File: src/rtl/route_pkg.sv
`default_nettype none
// +----------------------------------------------------------------------------+
// | Package    : route_pkg                                                     |
// | Purpose    : Shared defaults and select encodings for the route_demux      |
// |              one-to-two routing demultiplexer.                             |
// | Contents   : WIDTH/DEPTH defaults, occupancy and pointer widths, routed   |
// |              counter width, output select encodings.                       |
// | Revision   : 1.0 - initial release                                         |
// +----------------------------------------------------------------------------+
package route_pkg;

  localparam int WIDTH_DEF = 32;
  localparam int DEPTH_DEF = 2;

  // Occupancy must be able to represent DEPTH itself so full != empty.
  localparam int CNT_W_DEF = $clog2(DEPTH_DEF + 1);
  localparam int PTR_W_DEF = $clog2(DEPTH_DEF);

  localparam int ROUTED_W = 16;

  localparam logic ROUTE_OUT0 = 1'b0;
  localparam logic ROUTE_OUT1 = 1'b1;

endpackage : route_pkg
`default_nettype wire

File: src/rtl/route_demux_if.sv
`default_nettype none
// +----------------------------------------------------------------------------+
// | Interface  : route_demux_if                                                |
// | Purpose    : Bundles the input handshake, the two output handshakes and    |
// |              the status outputs of route_demux.                            |
// | Ports      : in_data/in_sel/in_valid/in_ready   - routed input stream      |
// |              outN_data/outN_valid/outN_ready    - per-output streams       |
// |              countN                             - queue occupancy          |
// |              routedN                            - wrapping accept counters |
// | Modports   : slave  - the demux itself                                     |
// |              master - the environment driving input and consuming outputs  |
// | Revision   : 1.0 - initial release                                         |
// +----------------------------------------------------------------------------+
interface route_demux_if
  import route_pkg::*;
#(
  parameter int WIDTH = WIDTH_DEF,
  parameter int DEPTH = DEPTH_DEF
);

  logic [WIDTH-1:0]             in_data;
  logic                         in_sel;
  logic                         in_valid;
  logic                         in_ready;

  logic [WIDTH-1:0]             out0_data;
  logic                         out0_valid;
  logic                         out0_ready;

  logic [WIDTH-1:0]             out1_data;
  logic                         out1_valid;
  logic                         out1_ready;

  logic [$clog2(DEPTH+1)-1:0]   count0;
  logic [$clog2(DEPTH+1)-1:0]   count1;
  logic [ROUTED_W-1:0]          routed0;
  logic [ROUTED_W-1:0]          routed1;

  modport slave (
    input  in_data, in_sel, in_valid, out0_ready, out1_ready,
    output in_ready, out0_data, out0_valid, out1_data, out1_valid,
           count0, count1, routed0, routed1
  );

  modport master (
    output in_data, in_sel, in_valid, out0_ready, out1_ready,
    input  in_ready, out0_data, out0_valid, out1_data, out1_valid,
           count0, count1, routed0, routed1
  );

endinterface : route_demux_if
`default_nettype wire

File: src/rtl/route_fifo.sv
`default_nettype none
// +----------------------------------------------------------------------------+
// | Module     : route_fifo                                                    |
// | Purpose    : Single-clock FIFO used as one output queue of route_demux.    |
// |              No full- or empty-bypass; head reads as zero when empty.      |
// | Ports      : clk, rst_n            - clock, async active-low reset         |
// |              push, push_data       - write request and word                |
// |              pop                   - remove head                           |
// |              head_data             - head entry (zero when empty)          |
// |              full, empty, count    - occupancy status                      |
// | Revision   : 1.0 - initial release                                         |
// +----------------------------------------------------------------------------+
module route_fifo
  import route_pkg::*;
#(
  parameter int WIDTH = WIDTH_DEF,
  parameter int DEPTH = DEPTH_DEF
) (
  input  logic                         clk,
  input  logic                         rst_n,
  input  logic                         push,
  input  logic [WIDTH-1:0]             push_data,
  input  logic                         pop,
  output logic [WIDTH-1:0]             head_data,
  output logic                         full,
  output logic                         empty,
  output logic [$clog2(DEPTH+1)-1:0]   count
);

  localparam int PTR_W = $clog2(DEPTH);
  localparam int CNT_W = $clog2(DEPTH + 1);

  logic [WIDTH-1:0] mem [DEPTH];
  logic [PTR_W-1:0] wr_ptr;
  logic [PTR_W-1:0] rd_ptr;
  logic [CNT_W-1:0] occ;
  logic             push_ok;
  logic             pop_ok;

  assign full    = (occ == CNT_W'(DEPTH));
  assign empty   = (occ == '0);
  // A push into a full queue is refused even if the head leaves this cycle.
  assign push_ok = push && !full;
  assign pop_ok  = pop && !empty;
  assign count   = occ;

  // Storage is deliberately not reset; empty masks it on the output.
  always_ff @(posedge clk) begin
    if (push_ok) begin
      mem[wr_ptr] <= push_data;
    end
  end

  always_ff @(posedge clk or negedge rst_n) begin
    if (!rst_n) begin
      wr_ptr <= '0;
      rd_ptr <= '0;
      occ    <= '0;
    end else begin
      // DEPTH is a power of two, so natural pointer overflow wraps modulo DEPTH.
      if (push_ok) wr_ptr <= wr_ptr + PTR_W'(1);
      if (pop_ok)  rd_ptr <= rd_ptr + PTR_W'(1);
      case ({push_ok, pop_ok})
        2'b10:   occ <= occ + CNT_W'(1);
        2'b01:   occ <= occ - CNT_W'(1);
        default: occ <= occ;
      endcase
    end
  end

  assign head_data = empty ? '0 : mem[rd_ptr];

endmodule : route_fifo
`default_nettype wire

File: src/rtl/route_demux.sv
`default_nettype none
// +----------------------------------------------------------------------------+
// | Module     : route_demux                                                   |
// | Purpose    : One-to-two routing demultiplexer. Steers each accepted input  |
// |              word by in_sel into one of two independent FIFO queues and    |
// |              counts words routed to each output (16-bit, wrapping).        |
// | Ports      : clk    - clock, rising edge                                   |
// |              rst_n  - asynchronous active-low reset                        |
// |              bus    - route_demux_if.slave: input stream, two output       |
// |                       streams, occupancy counts and routed counters        |
// | Revision   : 1.0 - initial release                                         |
// +----------------------------------------------------------------------------+
module route_demux
  import route_pkg::*;
#(
  parameter int WIDTH = WIDTH_DEF,
  parameter int DEPTH = DEPTH_DEF
) (
  input  logic          clk,
  input  logic          rst_n,
  route_demux_if.slave  bus
);

  logic                full0;
  logic                full1;
  logic                empty0;
  logic                empty1;
  logic                accept;
  logic                push0;
  logic                push1;
  logic                pop0;
  logic                pop1;
  logic [ROUTED_W-1:0] routed0;
  logic [ROUTED_W-1:0] routed1;

  // Ready looks only at the selected queue's registered occupancy, never at
  // in_valid or the consumers' readies.
  assign bus.in_ready = (bus.in_sel == ROUTE_OUT1) ? !full1 : !full0;

  assign accept = bus.in_valid && bus.in_ready;
  assign push0  = accept && (bus.in_sel == ROUTE_OUT0);
  assign push1  = accept && (bus.in_sel == ROUTE_OUT1);
  assign pop0   = !empty0 && bus.out0_ready;
  assign pop1   = !empty1 && bus.out1_ready;

  route_fifo #(
    .WIDTH (WIDTH),
    .DEPTH (DEPTH)
  ) u_fifo0 (
    .clk       (clk),
    .rst_n     (rst_n),
    .push      (push0),
    .push_data (bus.in_data),
    .pop       (pop0),
    .head_data (bus.out0_data),
    .full      (full0),
    .empty     (empty0),
    .count     (bus.count0)
  );

  route_fifo #(
    .WIDTH (WIDTH),
    .DEPTH (DEPTH)
  ) u_fifo1 (
    .clk       (clk),
    .rst_n     (rst_n),
    .push      (push1),
    .push_data (bus.in_data),
    .pop       (pop1),
    .head_data (bus.out1_data),
    .full      (full1),
    .empty     (empty1),
    .count     (bus.count1)
  );

  assign bus.out0_valid = !empty0;
  assign bus.out1_valid = !empty1;

  always_ff @(posedge clk or negedge rst_n) begin
    if (!rst_n) begin
      routed0 <= '0;
      routed1 <= '0;
    end else begin
      if (push0) routed0 <= routed0 + ROUTED_W'(1);
      if (push1) routed1 <= routed1 + ROUTED_W'(1);
    end
  end

  assign bus.routed0 = routed0;
  assign bus.routed1 = routed1;

endmodule : route_demux
`default_nettype wire

File: src/flat_wrapper.sv
// flat-port wrapper written by rule: the top's interface ports become plain ports
module route_demux_flat import route_pkg::*;
#(
  parameter int WIDTH = WIDTH_DEF,
  parameter int DEPTH = DEPTH_DEF
)
  (clk, rst_n, bus_in_data, bus_in_sel, bus_in_valid, bus_out0_ready, bus_out1_ready, bus_in_ready, bus_out0_data, bus_out0_valid, bus_out1_data, bus_out1_valid, bus_count0, bus_count1, bus_routed0, bus_routed1);
  route_demux_if #(.WIDTH(WIDTH), .DEPTH(DEPTH)) bus_i ();
  input  logic clk;
  input  logic rst_n;
  input wire logic [$bits(bus_i.in_data)-1:0] bus_in_data;
  input wire logic [$bits(bus_i.in_sel)-1:0] bus_in_sel;
  input wire logic [$bits(bus_i.in_valid)-1:0] bus_in_valid;
  input wire logic [$bits(bus_i.out0_ready)-1:0] bus_out0_ready;
  input wire logic [$bits(bus_i.out1_ready)-1:0] bus_out1_ready;
  output wire logic [$bits(bus_i.in_ready)-1:0] bus_in_ready;
  output wire logic [$bits(bus_i.out0_data)-1:0] bus_out0_data;
  output wire logic [$bits(bus_i.out0_valid)-1:0] bus_out0_valid;
  output wire logic [$bits(bus_i.out1_data)-1:0] bus_out1_data;
  output wire logic [$bits(bus_i.out1_valid)-1:0] bus_out1_valid;
  output wire logic [$bits(bus_i.count0)-1:0] bus_count0;
  output wire logic [$bits(bus_i.count1)-1:0] bus_count1;
  output wire logic [$bits(bus_i.routed0)-1:0] bus_routed0;
  output wire logic [$bits(bus_i.routed1)-1:0] bus_routed1;
  assign bus_i.in_data = bus_in_data;
  assign bus_i.in_sel = bus_in_sel;
  assign bus_i.in_valid = bus_in_valid;
  assign bus_i.out0_ready = bus_out0_ready;
  assign bus_i.out1_ready = bus_out1_ready;
  assign bus_in_ready = bus_i.in_ready;
  assign bus_out0_data = bus_i.out0_data;
  assign bus_out0_valid = bus_i.out0_valid;
  assign bus_out1_data = bus_i.out1_data;
  assign bus_out1_valid = bus_i.out1_valid;
  assign bus_count0 = bus_i.count0;
  assign bus_count1 = bus_i.count1;
  assign bus_routed0 = bus_i.routed0;
  assign bus_routed1 = bus_i.routed1;
  route_demux #(.WIDTH(WIDTH), .DEPTH(DEPTH)) u_core (.clk(clk), .rst_n(rst_n), .bus(bus_i));
endmodule
File: config.mk
export PLATFORM = asap7
export DESIGN_NAME = route_demux_flat
export DESIGN_NICKNAME = d
export VERILOG_FILES = /design/src/rtl/route_pkg.sv /design/src/rtl/route_demux_if.sv /design/src/rtl/route_fifo.sv /design/src/rtl/route_demux.sv /design/src/flat_wrapper.sv
export SDC_FILE = /design/constraint.sdc
export NUM_CORES = 1
export LEC_CHECK = 0
export ABC_AREA = 1
export BUFFER_PORTS_ARGS = -buffer_cell BUFx4_ASAP7_75t_R
export CAP_MARGIN = 0
export CORE_MARGIN = 1.5
export CORE_UTILIZATION = 40
export CORNER = WC
export CTS_CLUSTER_DIAMETER = 25
export DETAILED_ROUTE_END_ITERATION = 8
export MAX_ROUTING_LAYER = M5
export PLACE_DENSITY = 0.64
export SLEW_MARGIN = 20
export SYNTH_ARGS = -nofsm -noshare
export SYNTH_HDL_FRONTEND = slang
export SYNTH_SLANG_ARGS = --single-unit
File: constraint.sdc
# times in ps, capacitances in fF
create_clock -name clk -period 370 [get_ports clk]
set_input_delay 37 -clock clk [delete_from_list [all_inputs] [get_ports clk]]
set_output_delay 37 -clock clk [all_outputs]
set_load 1 [all_outputs]
# [Word level (Yosys, flattened, before mapping)]
# Memories as Yosys holds them, arrays and structs flattened.
# Cells that the tools add are included.
[totals] register_bits=40 ram_bits=128 input_bits=38 output_inout_bits=103 n_memories=2
[mem_list] name="u_core.u_fifo0.mem" words=2 width=32 rd=1 rd_clocked_by_memory_dff=0 wr=1 line="route_fifo.sv:33" source="logic [WIDTH-1:0] mem [DEPTH];"
[mem_list] name="u_core.u_fifo1.mem" words=2 width=32 rd=1 rd_clocked_by_memory_dff=0 wr=1 line="route_fifo.sv:33"
[op_classes] n_addsub=10 n_eq_ne=6 n_mux=9 bitwise=1 n_reduce_logical=17
[op_table] op="two-way mux 32 bit" count=2
[op_table] op="adder 16 x 1 -> 16 bit (second input constant)" count=2
[op_table] op="logical AND 1 bit" count=9
[op_table] op="equality test 2 bit (second input constant)" count=4
[op_table] op="one-hot mux 2 bit (2 select lines)" count=2
[op_table] op="two-way mux 1 bit" count=5
[op_table] op="adder 1 bit (second input constant)" count=4
[op_table] op="adder 2 x 1 -> 2 bit (second input constant)" count=2
[op_table] op="equality test 2 x 1 -> 1 bit (second input constant)" count=2
[op_table] op="zero test 1 bit" count=4
[op_table] op="zero test 2 bit" count=2
[op_table] op="nonzero test 2 bit" count=2
[op_table] op="subtractor 2 x 1 -> 2 bit (second input constant)" count=2
[op_table] op="inverter 1 bit" count=1

# [Logic depth before layout (Yosys ltp)]
[depth] depth_word=8 depth_mapped=8

# [Hierarchy]
# From an unflattened synthesis, not the netlist that was laid out.
[hier_totals] cells_unflattened=1039 area_unflattened_um2=139.808
[modules_own_cells] module="route_fifo" instances=2 cells_each=411 area_per_inst_um2=54.879 seq_area_each_um2=20.179
[modules_own_cells] module="route_demux" instances=1 cells_each=217 area_per_inst_um2=30.049 seq_area_each_um2=12.131

# [Worst setup path after synthesis]
# No wires, ideal clock.
[synth_timing] path_type="register to register" startpoint="register u_core.u_fifo1.occ[0] (netlist: u_core.u_fifo1.count[0])" endpoint="register u_core.routed1[13] (netlist: u_core.bus.routed1[13])" setup_time_ps=34.4 arrival_ps=371.1 required_time_ps=335.6 slack_ps=-35.4 stages_incl_launch_ff=8 n_path_buf=1 cell_sequence="DFFASRHQNx1 -> INVx2 -> OAI21x1 -> NOR2x2 -> BUFx3 -> NAND3x1 -> NOR2x1 -> XOR2x2"
[synth_via] elab_chain_cells=5
[synth_rtl] element="start: declaration" line="route_fifo.sv:36" source="logic [CNT_W-1:0] occ;"
[synth_rtl] element="start signal: assignment" line="route_fifo.sv:64" source="2'b10: occ <= occ + CNT_W'(1);"
[synth_rtl] element="start signal: assignment" line="route_fifo.sv:65" source="2'b01: occ <= occ - CNT_W'(1);"
[synth_rtl] element="equality test 2 bit" line="route_fifo.sv:40" source="assign full = (occ == CNT_W'(DEPTH));"
[synth_rtl] element="zero test 1 bit" line="route_demux.sv:38" source="assign bus.in_ready = (bus.in_sel == ROUTE_OUT1) ? !full1 : !full0;"
[synth_rtl] element="two-way mux 1 bit" line="route_demux.sv:38"
[synth_rtl] element="logical AND 1 bit" line="route_demux.sv:40" source="assign accept = bus.in_valid && bus.in_ready;"
[synth_rtl] element="logical AND 1 bit" line="route_demux.sv:42" source="assign push1 = accept && (bus.in_sel == ROUTE_OUT1);"
[synth_rtl] element="end signal: assignment" line="route_demux.sv:85" source="if (push1) routed1 <= routed1 + ROUTED_W'(1);"
[synth_rtl] element="end: declaration" line="route_demux.sv:34" source="logic [ROUTED_W-1:0] routed1;"
# No other way between the ends.
# A chain may end at the register's enable or synchronous reset.

# [Final worst setup path]
[layout_timing] startpoint="register u_core.u_fifo1.occ[0] (netlist: u_core.u_fifo1.count[0])" endpoint="output bus_out1_data[4]"
[layout_via] elab_chain_cells=2
[layout_rtl] element="zero test 2 bit" line="route_fifo.sv:41" source="assign empty = (occ == '0);"
[layout_rtl] element="two-way mux 32 bit" line="route_fifo.sv:71" source="assign head_data = empty ? '0 : mem[rd_ptr];"
[layout_rtl] element="end: declaration" line="flat_wrapper.sv:19" source="output wire logic [$bits(bus_i.out1_data)-1:0] bus_out1_data;"
# No other way between the ends.

==> out/summary.txt <==
arrival time at the worst endpoint: 447 ps
endpoint class of the critical path: output pin
number of buffers created by CTS: 17
post-DP HPWL: 1750 microns
FMAX: 2070 MHz
drc violations: 0
final setup vio count: 220
area of the multi-input gates: 55.6 sq um
antenna viol nets, final: 0
Max FO, Critical Path: 8
leakage power: 2300 nW
Final Hold Violating Endpoints: 0
xor and xnor fraction of the mapped netlist area: 3.74%
CTS H-tree depth: 4
fin crit share: 131%
Overall Global Routing Usage: 10.2%
I/O Buffers: 140
vias per inst: 6.30
DR iter-0 viols: 134
adder-cell area share of the yosys netlist: 0%
final wirelength: 2880 microns
peak supply drop: 5.16 mV
largest family of logic cells by synthesized area: compound AO/OA/AOI/OAI gates
run status: complete, but fails checks
failing checks: negative setup slack
sequential share of the synthesized area: 45.3%
worst setup margin: -114 ps
Post-Syn Instances: 902
crit-path cells: BUFx3, NAND2x2, BUFx4, OA21x2, OA21x2, BUFx6f
gpl congestion: 0.556
hold crit path type: in2reg
clock period minus worst slack: 484 ps
clock-pin transition on the worst setup and hold timing paths: 29 ps
WL M3: 1400 microns
synthesized cell area: 116 sq um
Initial Utilization: 40.7%
Power Density: 16200 nW/um^2
most frequent CP cell: OA21x2
share of layout cells above drive strength 1: 44.1%
most common cell after layout, fill and taps aside: AO21x1
Compound-Gate Fraction of Synth Area: 23.1%
pre-CTS setup slack: -5.25 ps
RSZ-0062 raised after global routing: yes
# fillers: 1516
first-pass GRT wire length: 4080 microns
number of I/O pins: 141
simple-gate share of the synthesized area: 18.5%
Synth Register Bits: 168
sequential cell area: 52.5 sq um
area share of the largest cell type after synthesis: 32.2%
DIE AREA: 401 sq um
number of buffers and inverters on the critical path: 3
Core Box Area: 285 sq um
Sink Count: 168
M2 WL: 1180 microns
die height: 20.0 microns
final slew viol count: 0
YS warnings: 1
CTS tree: built
n_diodes: 0
mean area per synthesized cell: 0.129 sq um
row count: 62
Design Power: 2.73 mW
Max-Cap Viols: 0
Worst-Margin Slew: 138 ps
CTS max path bufs: 2
Root Driver: BUFx4
drt pass-1 iters: 4
Slowest Stage Delay on Critical Path: 98 ps
Worst-Skew Late Latency: 126 ps
per-cell routed wire length: 2.04 microns
Yosys top cell by area: DFFHQNx1
synth-to-layout area growth: 45.4%
top cells by area, synth: DFFHQNx1 32%, DFFASRHQNx1 13%, NOR2x1 13%, AO21x1 12%, OA21x2 5.8%
crit path max-delay cell type: DFFASRHQNx1
Worst Skew: 9.61 ps
die width: 20.0 microns
Max transition margin: 56.9%
Critical Path Start Type: flop
most frequent cells in the layout: 154 x AO21x1, 139 x INVx1, 133 x NOR2x1
grt ovf: 0
fin nets: 1313
vias in the first global route: 7865
vias: 8893
Worst Path Class, Setup: reg2out
Required @ worst endpoint: 333 ps
M4 wire len: 221 microns
Crit path max-delay family: buffers and inverters
largest net degree at the start of global routing: 41
post-synth cell types: 26
[worst paths after layout]
check	startpoint	end	slack [ps]	cells after the start
setup / recovery	u_core.u_fifo1.count[0]	bus_out1_data[4]	-114	6
min in group asynchronous	rst_n	u_core.bus.routed0[7]	10	5
hold reg to reg	u_core.u_fifo1.mem[1][0]	u_core.u_fifo1.mem[1][0]	96	2
setup reg to reg	u_core.u_fifo1.count[0]	u_core.u_fifo1.mem[1][30]	-66	11
hold / removal	bus_in_data[22]	u_core.u_fifo0.mem[0][22]	10	4
max in group asynchronous	rst_n	u_core.bus.routed1[10]	307	5
[synthesized netlist by cell type (all sizes together)]
| cell type | instances |
|---|---|
| DFFHQN | 128 |
| NOR2 | 172 |
| AND2 | 12 |
| NAND2 | 31 |
| OAI21 | 7 |
| OAI22 | 1 |
| NOR3 | 5 |
| DFFASRHQN | 40 |
| NAND3 | 6 |
| BUF | 48 |
| XOR2 | 27 |
| OA21 | 66 |
| INV | 148 |
| TIEHI | 1 |
| AOI21 | 41 |
| AO21 | 162 |
| OR3 | 2 |
| AND3 | 5 |
[timing repair]
item / 4_1_cts / 5_1_grt
setup endpoints to repair: 101 / 238
setup buffers: 27 / 47
pin swaps: 7 / 11
gates cloned: 6 / 17
hold endpoints to repair: 173 / 1
hold buffers: 72 / 1
[state kept, by name, indices dropped and copies added (netlist names), 2 cells and up]
signal                cells
u_core.bus.routed1       16
u_core.u_fifo1.count      2
u_core.u_fifo0.mem       64
u_core.u_fifo0.count      2
u_core.bus.routed0       16
u_core.u_fifo1.mem       64
[through the flow]
step	cell area, sq um	hold WS [ps]	TNS, ps	util (%)	std cells
6_report	169	9.67	-13448	59.2	1412
5_1_grt	169	3.53	-16589	59.2	1412
4_1_cts	156	1.23	-7734	54.9	1352
3_5_place_dp	137	77.2	-74.6	48.0	1215
3_3_place_gp	137	76.9	-3.88	48.0	1215
2_1_floorplan	118	8.75	-1786	-	941
[worst register-to-register path: cells and delay by family (launching register included)]
family,cells,stage delay (ps)
and+or+nand+nor,3,93
DFF,1,91
buffers and inverters,6,180
AOI/OAI and AO/OA,2,63
[final cells by class]
type | count | area share, %
clock inverter | 10 | 1.25
sequential | 168 | 31.1
tap | 124 | 2.15
tie | 40 | 1.04
multi-input combinational | 537 | 33.0
inverter | 148 | 3.95
clock buffer | 22 | 2.86
timing repair buffer | 363 | 24.6
[power by group]
group          internal (mW)  switching (mW)
clock network          0.232           0.181
registers              0.765           0.127
logic                  0.829           0.592
[metal layers]
layer	up-vias	share of wire, %	GRT usage [%]
M3	427	48	15.1
M6	0	0	-
M1	3518	-	-
M2	4855	41	18.5
M5	0	3.1	2.23
M7	-	0	-
M4	93	7.7	2.55
[kinds of logic after synthesis]
| family | Yosys count |
|---|---|
| compound gates | 277 |
| simple gates | 233 |
| xor+xnor | 27 |
| flops | 168 |
| buf+inv | 196 |
| other cells | 1 |
(Power assumes the default switching activity.)
